`config.mk`:
```
export PLATFORM = asap7
export DESIGN_NAME = cp0_exception_regs
export DESIGN_NICKNAME = d
export VERILOG_FILES = /design/src/rtl/cp0_exception_regs.sv
export SDC_FILE = /design/constraint.sdc
export NUM_CORES = 1
export LEC_CHECK = 0
export BUFFER_PORTS_ARGS = -buffer_cell BUFx2_ASAP7_75t_R
export CAP_MARGIN = 40
export CORE_MARGIN = 1.2
export CORE_UTILIZATION = 47
export CORNER = TC
export CTS_CLUSTER_SIZE = 8
export DETAILED_ROUTE_END_ITERATION = 16
export PLACE_DENSITY_LB_ADDON = 0.2
export REMOVE_ABC_BUFFERS = 1
export SETUP_SLACK_MARGIN = 30.0
export SYNTH_ARGS = -nofsm -noshare
export SYNTH_HDL_FRONTEND = slang
export SYNTH_SLANG_ARGS = --single-unit
```
`constraint.sdc`:
```
# times in ps, capacitances in fF
create_clock -name clk -period 280 [get_ports clk]
set_input_delay 56 -clock clk [delete_from_list [all_inputs] [get_ports clk]]
set_output_delay 56 -clock clk [all_outputs]
set_load 1 [all_outputs]
```
`src/rtl/cp0_exception_regs.sv`:
```
// -----------------------------------------------------------------------------
// cp0_exception_regs
//
// CP0 register file that sits at the receiving end of the exception unit.
// It records exception reports (EPC, ExcCode, BD, BadVAddr, EXL), services
// MTC0 writes and combinational MFC0 reads, and runs the Count/Compare timer.
// Interrupt, vector-base and EPC state are fed back to the exception unit
// every cycle.
//
// Optional feature: define CP0_TIMER_EN to build the Count/Compare timer.
// Without it Count/Compare read as 0, ignore writes, and TI is tied to 0.
//
// Ports
//   clk, resetn         clock, asynchronous active-low reset
//   mtc0_we, cp0_waddr, cp0_wsel, cp0_wdata   MTC0 write port
//   cp0_raddr, cp0_rsel, cp0_rdata            MFC0 read port (combinational)
//   cp0_wr_exp          exception taken this cycle
//   cp0_clean_exl       ERET retiring
//   exp_epc, exp_code, exp_in_delayslot, exp_bad_vaddr, cp0_badv_we
//                       exception report fields
//   hw_int              level-sensitive hardware interrupt lines
//   interrupt_flags     Cause.IP & Status.IM
//   allow_int           Status.{ERL,EXL,IE} == 3'b001
//   ebase_out           EBase[31:12]
//   epc_out             EPC
//   special_int_vec     Cause.IV
//   boot_exp_vec        Status.BEV
//   timer_int           Cause.TI
// -----------------------------------------------------------------------------
module cp0_exception_regs #(
  parameter logic [31:0] EBASE_RESET = 32'h80000000,
  parameter int          COUNT_DIV   = 1
) (
  input  logic        clk,
  input  logic        resetn,
  input  logic        mtc0_we,
  input  logic [4:0]  cp0_waddr,
  input  logic [2:0]  cp0_wsel,
  input  logic [31:0] cp0_wdata,
  input  logic [4:0]  cp0_raddr,
  input  logic [2:0]  cp0_rsel,
  output logic [31:0] cp0_rdata,
  input  logic        cp0_wr_exp,
  input  logic        cp0_clean_exl,
  input  logic [31:0] exp_epc,
  input  logic [4:0]  exp_code,
  input  logic        exp_in_delayslot,
  input  logic [31:0] exp_bad_vaddr,
  input  logic        cp0_badv_we,
  input  logic [5:0]  hw_int,
  output logic [7:0]  interrupt_flags,
  output logic        allow_int,
  output logic [19:0] ebase_out,
  output logic [31:0] epc_out,
  output logic        special_int_vec,
  output logic        boot_exp_vec,
  output logic        timer_int
);

  localparam logic [4:0] REG_BADVADDR = 5'd8;
  localparam logic [4:0] REG_COUNT    = 5'd9;
  localparam logic [4:0] REG_COMPARE  = 5'd11;
  localparam logic [4:0] REG_STATUS   = 5'd12;
  localparam logic [4:0] REG_CAUSE    = 5'd13;
  localparam logic [4:0] REG_EPC      = 5'd14;
  localparam logic [4:0] REG_EBASE    = 5'd15;

  // Status fields
  logic        status_bev;
  logic [7:0]  status_im;
  logic        status_erl;
  logic        status_exl;
  logic        status_ie;

  // Cause fields
  logic        cause_bd;
  logic        cause_ti;
  logic        cause_iv;
  logic [7:0]  cause_ip;
  logic [4:0]  cause_exc_code;

  logic [31:0] epc;
  logic [31:0] badvaddr;
  logic [17:0] ebase_rw;     // EBase[29:12]; the remaining bits are fixed

  logic [31:0] count_rd;
  logic [31:0] compare_rd;

  logic wr_status, wr_cause, wr_epc, wr_ebase;

  assign wr_status = mtc0_we && (cp0_waddr == REG_STATUS) && (cp0_wsel == 3'd0);
  assign wr_cause  = mtc0_we && (cp0_waddr == REG_CAUSE)  && (cp0_wsel == 3'd0);
  assign wr_epc    = mtc0_we && (cp0_waddr == REG_EPC)    && (cp0_wsel == 3'd0);
  assign wr_ebase  = mtc0_we && (cp0_waddr == REG_EBASE)  && (cp0_wsel == 3'd1);

  // NOTE: every register here is reset asynchronously and updated with
  // non-blocking assignments so all blocks see the pre-edge values.
  always_ff @(posedge clk or negedge resetn) begin
    if (!resetn) begin
      status_bev <= 1'b1;
      status_im  <= '0;
      status_erl <= 1'b0;
      status_exl <= 1'b0;
      status_ie  <= 1'b0;
    end else begin
      if (wr_status) begin
        status_bev <= cp0_wdata[22];
        status_im  <= cp0_wdata[15:8];
        status_erl <= cp0_wdata[2];
        status_ie  <= cp0_wdata[0];
      end
      // Exception beats ERET, and both beat a software write of EXL.
      if (cp0_wr_exp)         status_exl <= 1'b1;
      else if (cp0_clean_exl) status_exl <= 1'b0;
      else if (wr_status)     status_exl <= cp0_wdata[1];
    end
  end

  always_ff @(posedge clk or negedge resetn) begin
    if (!resetn) begin
      cause_bd       <= 1'b0;
      cause_iv       <= 1'b0;
      cause_ip       <= '0;
      cause_exc_code <= '0;
    end else begin
      if (wr_cause) begin
        cause_iv      <= cp0_wdata[23];
        cause_ip[1:0] <= cp0_wdata[9:8];
      end
      // Hardware lines are resampled every cycle; the timer shares IP7.
      cause_ip[7:2] <= {hw_int[5] | cause_ti, hw_int[4:0]};
      if (cp0_wr_exp) begin
        cause_exc_code <= exp_code;
        // A nested exception keeps the original BD/EPC pair.
        if (!status_exl) cause_bd <= exp_in_delayslot;
      end
    end
  end

  always_ff @(posedge clk or negedge resetn) begin
    if (!resetn) begin
      epc      <= '0;
      badvaddr <= '0;
      ebase_rw <= EBASE_RESET[29:12];
    end else begin
      if (cp0_wr_exp) begin
        if (!status_exl) epc <= exp_epc;
      end else if (wr_epc) begin
        epc <= cp0_wdata;
      end
      if (cp0_wr_exp && cp0_badv_we) badvaddr <= exp_bad_vaddr;
      if (wr_ebase) ebase_rw <= cp0_wdata[29:12];
    end
  end

`ifdef CP0_TIMER_EN
  localparam int                 DIV_W   = (COUNT_DIV > 0) ? COUNT_DIV : 1;
  localparam logic [DIV_W-1:0]   DIV_MAX = DIV_W'((1 << COUNT_DIV) - 1);

  logic [DIV_W-1:0] div_cnt;
  logic [31:0]      count;
  logic [31:0]      compare;
  logic             div_wrap;
  logic             wr_count, wr_compare;

  assign wr_count   = mtc0_we && (cp0_waddr == REG_COUNT)   && (cp0_wsel == 3'd0);
  assign wr_compare = mtc0_we && (cp0_waddr == REG_COMPARE) && (cp0_wsel == 3'd0);
  assign div_wrap   = (div_cnt == DIV_MAX);

  always_ff @(posedge clk or negedge resetn) begin
    if (!resetn) begin
      div_cnt  <= '0;
      count    <= '0;
      compare  <= '0;
      cause_ti <= 1'b0;
    end else begin
      // A software Count write restarts the prescaler so the new value
      // is held for a full 2^COUNT_DIV cycles.
      if (wr_count) begin
        count   <= cp0_wdata;
        div_cnt <= '0;
      end else begin
        div_cnt <= div_wrap ? '0 : div_cnt + DIV_W'(1);
        if (div_wrap) count <= count + 32'd1;
      end
      if (wr_compare) compare <= cp0_wdata;
      // Writing Compare acknowledges the timer even if a match is seen now.
      if (wr_compare)            cause_ti <= 1'b0;
      else if (count == compare) cause_ti <= 1'b1;
    end
  end

  assign count_rd   = count;
  assign compare_rd = compare;
`else
  localparam int unused_count_div = COUNT_DIV;
  assign cause_ti   = 1'b0;
  assign count_rd   = '0;
  assign compare_rd = '0;
`endif

  // NOTE: the default assignment first keeps this combinational mux latch-free.
  always_comb begin
    cp0_rdata = '0;
    case ({cp0_raddr, cp0_rsel})
      {REG_BADVADDR, 3'd0}: cp0_rdata = badvaddr;
      {REG_COUNT,    3'd0}: cp0_rdata = count_rd;
      {REG_COMPARE,  3'd0}: cp0_rdata = compare_rd;
      {REG_STATUS,   3'd0}: cp0_rdata = {9'b0, status_bev, 6'b0, status_im, 5'b0,
                                         status_erl, status_exl, status_ie};
      {REG_CAUSE,    3'd0}: cp0_rdata = {cause_bd, cause_ti, 6'b0, cause_iv, 7'b0,
                                         cause_ip, 1'b0, cause_exc_code, 2'b0};
      {REG_EPC,      3'd0}: cp0_rdata = epc;
      {REG_EBASE,    3'd1}: cp0_rdata = {EBASE_RESET[31:30], ebase_rw, EBASE_RESET[11:0]};
      default:              cp0_rdata = '0;
    endcase
  end

  assign interrupt_flags = cause_ip & status_im;
  assign allow_int       = ({status_erl, status_exl, status_ie} == 3'b001);
  assign ebase_out       = {EBASE_RESET[31:30], ebase_rw};
  assign epc_out         = epc;
  assign special_int_vec = cause_iv;
  assign boot_exp_vec    = status_bev;
  assign timer_int       = cause_ti;

endmodule

```
; ---- Word-level counts from Yosys, hierarchy flattened
; Index checks and enable logic that the tools add are counted.
[op_classes]
n_mux = 7
n_eq_ne = 12
reduce_logical = 14
bitwise = 2
[ops]
columns = operator, count
row1 = 32-bit one-hot mux with 5 select lines, 1
row2 = 32-bit 2-to-1 mux, 3
row3 = "8-bit by 7-bit == test with 1-bit output, second input constant", 5
row4 = "5-bit by 4-bit == test with 1-bit output, second input constant", 4
row5 = 1-bit logical AND, 9
row6 = 8-bit AND, 1
row7 = "3-bit by 1-bit == test with 1-bit output, second input constant", 2
row8 = 2-bit AND reduction, 2
row9 = 3-bit zero test, 1
row10 = 1-bit 2-to-1 mux, 3
row11 = 3-bit nonzero test, 1
row12 = "2-bit inequality test, second input constant", 1
row13 = 2-bit nonzero test, 1
row14 = 1-bit inverter, 1
[word_totals]
out_inout_bits = 96
in_bits = 130
ff_bits = 109
elab_cells = 48

; ---- Depth between registers and ports, before layout
[logic_depth]
word_depth = 6
depth_mapped = 6
mapped_depth_nobuf = 4

; ---- Worst setup path after synthesis
; OpenSTA, ideal clock, no wires.
[synth_timing]
path_type = input-to-output
startpoint = input port cp0_raddr[4]
endpoint = output port cp0_rdata[22]
setup_slack_ps = -2.3
t_required_ps = 224.0
t_arrival_ps = 226.3
path_stages = 6
path_buffers = 2
path_cell_list = INVx1 AND4x1 AND4x1 BUFx2 BUFx2 AO221x1
[synth_between]
elab_chain_cells = 2
elab_cells_between_ends = 6
classes_between = 5 x eq/ne / 1 x mux
[synth_lines]
columns = element, line
row1 = "start, declared", 40  ; input logic [4:0] cp0_raddr,
row2 = 8-bit by 7-bit == test with 1-bit output, 205  ; case ({cp0_raddr, cp0_rsel})
row3 = 32-bit one-hot mux with 5 select lines (*), 205
row4 = "end, declared", 42  ; output logic [31:0] cp0_rdata,
; Mark *: on every way between the ends. The rest lies on a longest branch, timed or not.

; ---- Worst setup path after layout
[layout_timing]
startpoint = input port cp0_rsel[0]
endpoint = output port cp0_rdata[15]
[layout_between]
elab_chain_cells = 2
elab_cells_between_ends = 6
classes_between = 5 x eq/ne / 1 x mux
[layout_lines]
columns = element, line
row1 = "start, declared", 41  ; input logic [2:0] cp0_rsel,
row2 = 8-bit by 7-bit == test with 1-bit output, 205
row3 = 32-bit one-hot mux with 5 select lines (*), 205
; Marked as above.

==> metrics.cfg <==
[sta]
slew-limit-headroom = 0.611
final.min_clock_period_ps = 313
finalWorstSetupSlack_ps = -32.8
hold_viol_final = 0
finalCritPeriodShare = 1.12
setup_viol = 32
drv_slew = 0
rsz0062_at_grt = yes
clock.fmax_mhz = 3200
final.setup_skew_ps = 4.67
worst_pin_slew_ps = 124
whs_ps = 4.71

[routing]
detailedRoute.firstPassIterationCount = 4
wl_m2_um = 822
dr_total_vias = 7581
totalWireLength_um = 2570
first_iter_violations = 228
wire_per_inst_um = 2.37
wl_m3_um = 1230
via_per_inst = 6.98
m4_length_um = 387
ant_nets = 0
drc = 0

[finish]
nFillCells = 937
seqCellArea_um2 = 41.3
syn_to_final_growth_pct = 39.4
fin_util = 0.670
drive_gt1_frac = 0.465
n_antenna_cell = 0
nNetsFinal = 1113
multi_input_area_um2 = 36.7

[placed_design]
place_congestion = 0.607
port_buffers = 222
preCtsSetupSlack_ps = -42.2
hpwl_um = 1860

[clock_tree]
clock_latency_ps = 67
cts_root_buffer = BUFx4
htreeDepth = 3
cts.sinks = 109
clkTransAtPathRegs_ps = 31
cts_made_buffers = 9
clock_path_buffers = 2
cts_tree = built

[synth]
ys_types = 29
synthCells = 593
synth-seq-cells = 109
syn_area_per_cell_um2 = 0.144
ys_warn_count = 1
seq_area_frac_synth = 0.483
netlist_area_um2 = 85.5

[grt]
grt_max_degree = 35
first_global_vias = 7204
grt_pass1_wl_um = 3820
grt_use_total = 0.122
grt_overflow_total = 0

[critical_path]
critPathBufInv = 3
max_stage_delay_ps = 56
cp_max_fo = 4
start_kind = input pin
cp_slowest_cell = OR5x1
crit_type = in2out
end_kind = output port
cp_top_family = simple AND/OR/NAND/NOR gates
cp.required_ps = 224
cp_cell_sequence = BUFx12f, OR4x1, OR5x1, BUFx6f, OAI22x1, AO221x1, BUFx3
arrival_ps = 257

[outcome]
outcome = finished with violations
violations = negative setup slack

[die]
io_pins = 226
die_w_um = 15.9
initial_core_util = 0.481
die_area_um2 = 252
die_h_um = 15.9
std_cell_rows = 49
core_area_um2 = 178

[run]
drv_cap = 0

[power_and_ir_drop]
powerDensity_mw_per_mm2 = 8930
finalPower_mw = 1.06
cellLeakagePower_nw = 99.0
ir_worst_vdd_v = 0.00351

[min_path]
hp-class = in2reg

==> layout make-up <==
class                      count  share of cell area
clock inverter                 1            0.000856
tap                           98              0.0240
multi-input combinational    336               0.308
inverter                     104              0.0393
timing repair buffer         311               0.224
tie                          112              0.0411
clock buffer                  15              0.0161
sequential                   109               0.347
==> flip-flops by register name, indices dropped and copies added (netlist names) <==
register	cells
boot_exp_vec	1
epc_out	32
special_int_vec	1
ebase_rw	18
status_im	8
cause_bd	1
status_ie	1
cause_ip	8
status_erl	1
cause_exc_code	5
status_exl	1
badvaddr	32
==> routing by layer <==
layer,vias up,GRT usage,part of all wire
M1,2710,-,-
M2,4041,0.261,0.32
M3,705,0.246,0.48
M4,125,0.0473,0.15
M5,0,0.0430,0.051
M6,0,0,0
M7,-,0,0
==> cells by family after synthesis <==
kind of cell    count (synthesis)  share of synthesized area
compound gates                201                      0.277
buf+inv                       147                     0.0958
simple gates                  134                      0.143
flops                         109                      0.483
other cells                     2                    0.00102
==> cells in the mapped netlist, drive strengths merged <==
cell type / instances / share of area
NOR2: 45 / 0.046
OR4: 4 / 0.0048
AND2: 41 / 0.042
OR5: 4 / 0.0056
OA22: 4 / 0.0068
AO222: 16 / 0.033
AO21: 59 / 0.060
OAI22: 6 / 0.010
BUF: 43 / 0.043
NAND2: 23 / 0.024
AO221: 43 / 0.073
AO33: 2 / 0.0034
TIEHI: 1 / 0.00051
DFFASRHQN: 109 / 0.48
AND5: 4 / 0.0055
INV: 104 / 0.053
OR2: 1 / 0.0010
AND3: 6 / 0.0061
OA21: 45 / 0.054
OA222: 2 / 0.0041
OR3: 3 / 0.0031
AOI21: 18 / 0.025
TIELO: 1 / 0.00051
NOR3: 1 / 0.0019
OA211: 6 / 0.0082
AND4: 2 / 0.0024
==> path summary, 6_finish.rpt <==
path / endpoint / cells past startpoint / slack, ps / startpoint
worst min register to register: boot_exp_vec / 2 / 69 / boot_exp_vec
max in group asynchronous: cause_ip[7] / 3 / 175 / resetn
worst max-delay path: cp0_rdata[15] / 7 / -33 / cp0_rsel[0]
min in group asynchronous: badvaddr[29] / 2 / 13 / resetn
worst min-delay path: badvaddr[11] / 2 / 5 / exp_bad_vaddr[11]
worst max register to register: epc_out[31] / 5 / 39 / status_exl
==> where the power goes <==
part           switching, mW  leakage [nW]  internal, mW
registers             0.0335          20.1         0.457
logic                  0.140          76.3         0.154
clock network          0.149          2.60         0.130
==> timing repair <==
action,CTS,global route
hold buffers,12,12
pin swaps,26,12
setup buffers,10,6
endpoints found under the setup margin,33,70
gates resized for setup,89,8
gates cloned,4,0
endpoints found under the hold margin,17,12
==> cells in the final DEF (no fill, tap or decap), types with 4 or more instances in the layout <==
| cell type | n |
|---|---|
| OA22x2 | 4 |
| NOR2x1 | 45 |
| OA211x2 | 6 |
| AO21x1 | 59 |
| AO221x1 | 43 |
| DFFASRHQNx1 | 109 |
| NAND2x1 | 22 |
| OA21x2 | 45 |
| OR4x1 | 4 |
| OAI22x1 | 6 |
| TIEHIx1 | 110 |
| BUFx3 | 75 |
| INVx2 | 5 |
| AND3x1 | 6 |
| BUFx4 | 9 |
| AOI21x1 | 18 |
| INVx1 | 97 |
| BUFx6f | 31 |
| AND2x2 | 39 |
| AO222x2 | 16 |
| BUFx2 | 202 |
==> metrics by stage <==
stage               cells  setup TNS [ps]  cell area [µm²]
CTS                  1068            -619              118
global placement     1026           -1156              111
global route         1086            -814              119
finish               1086            -708              119
floorplan             660           -1446             86.7
detailed placement   1026           -1258              111
No activity file was read; power rests on OpenSTA's default activity.
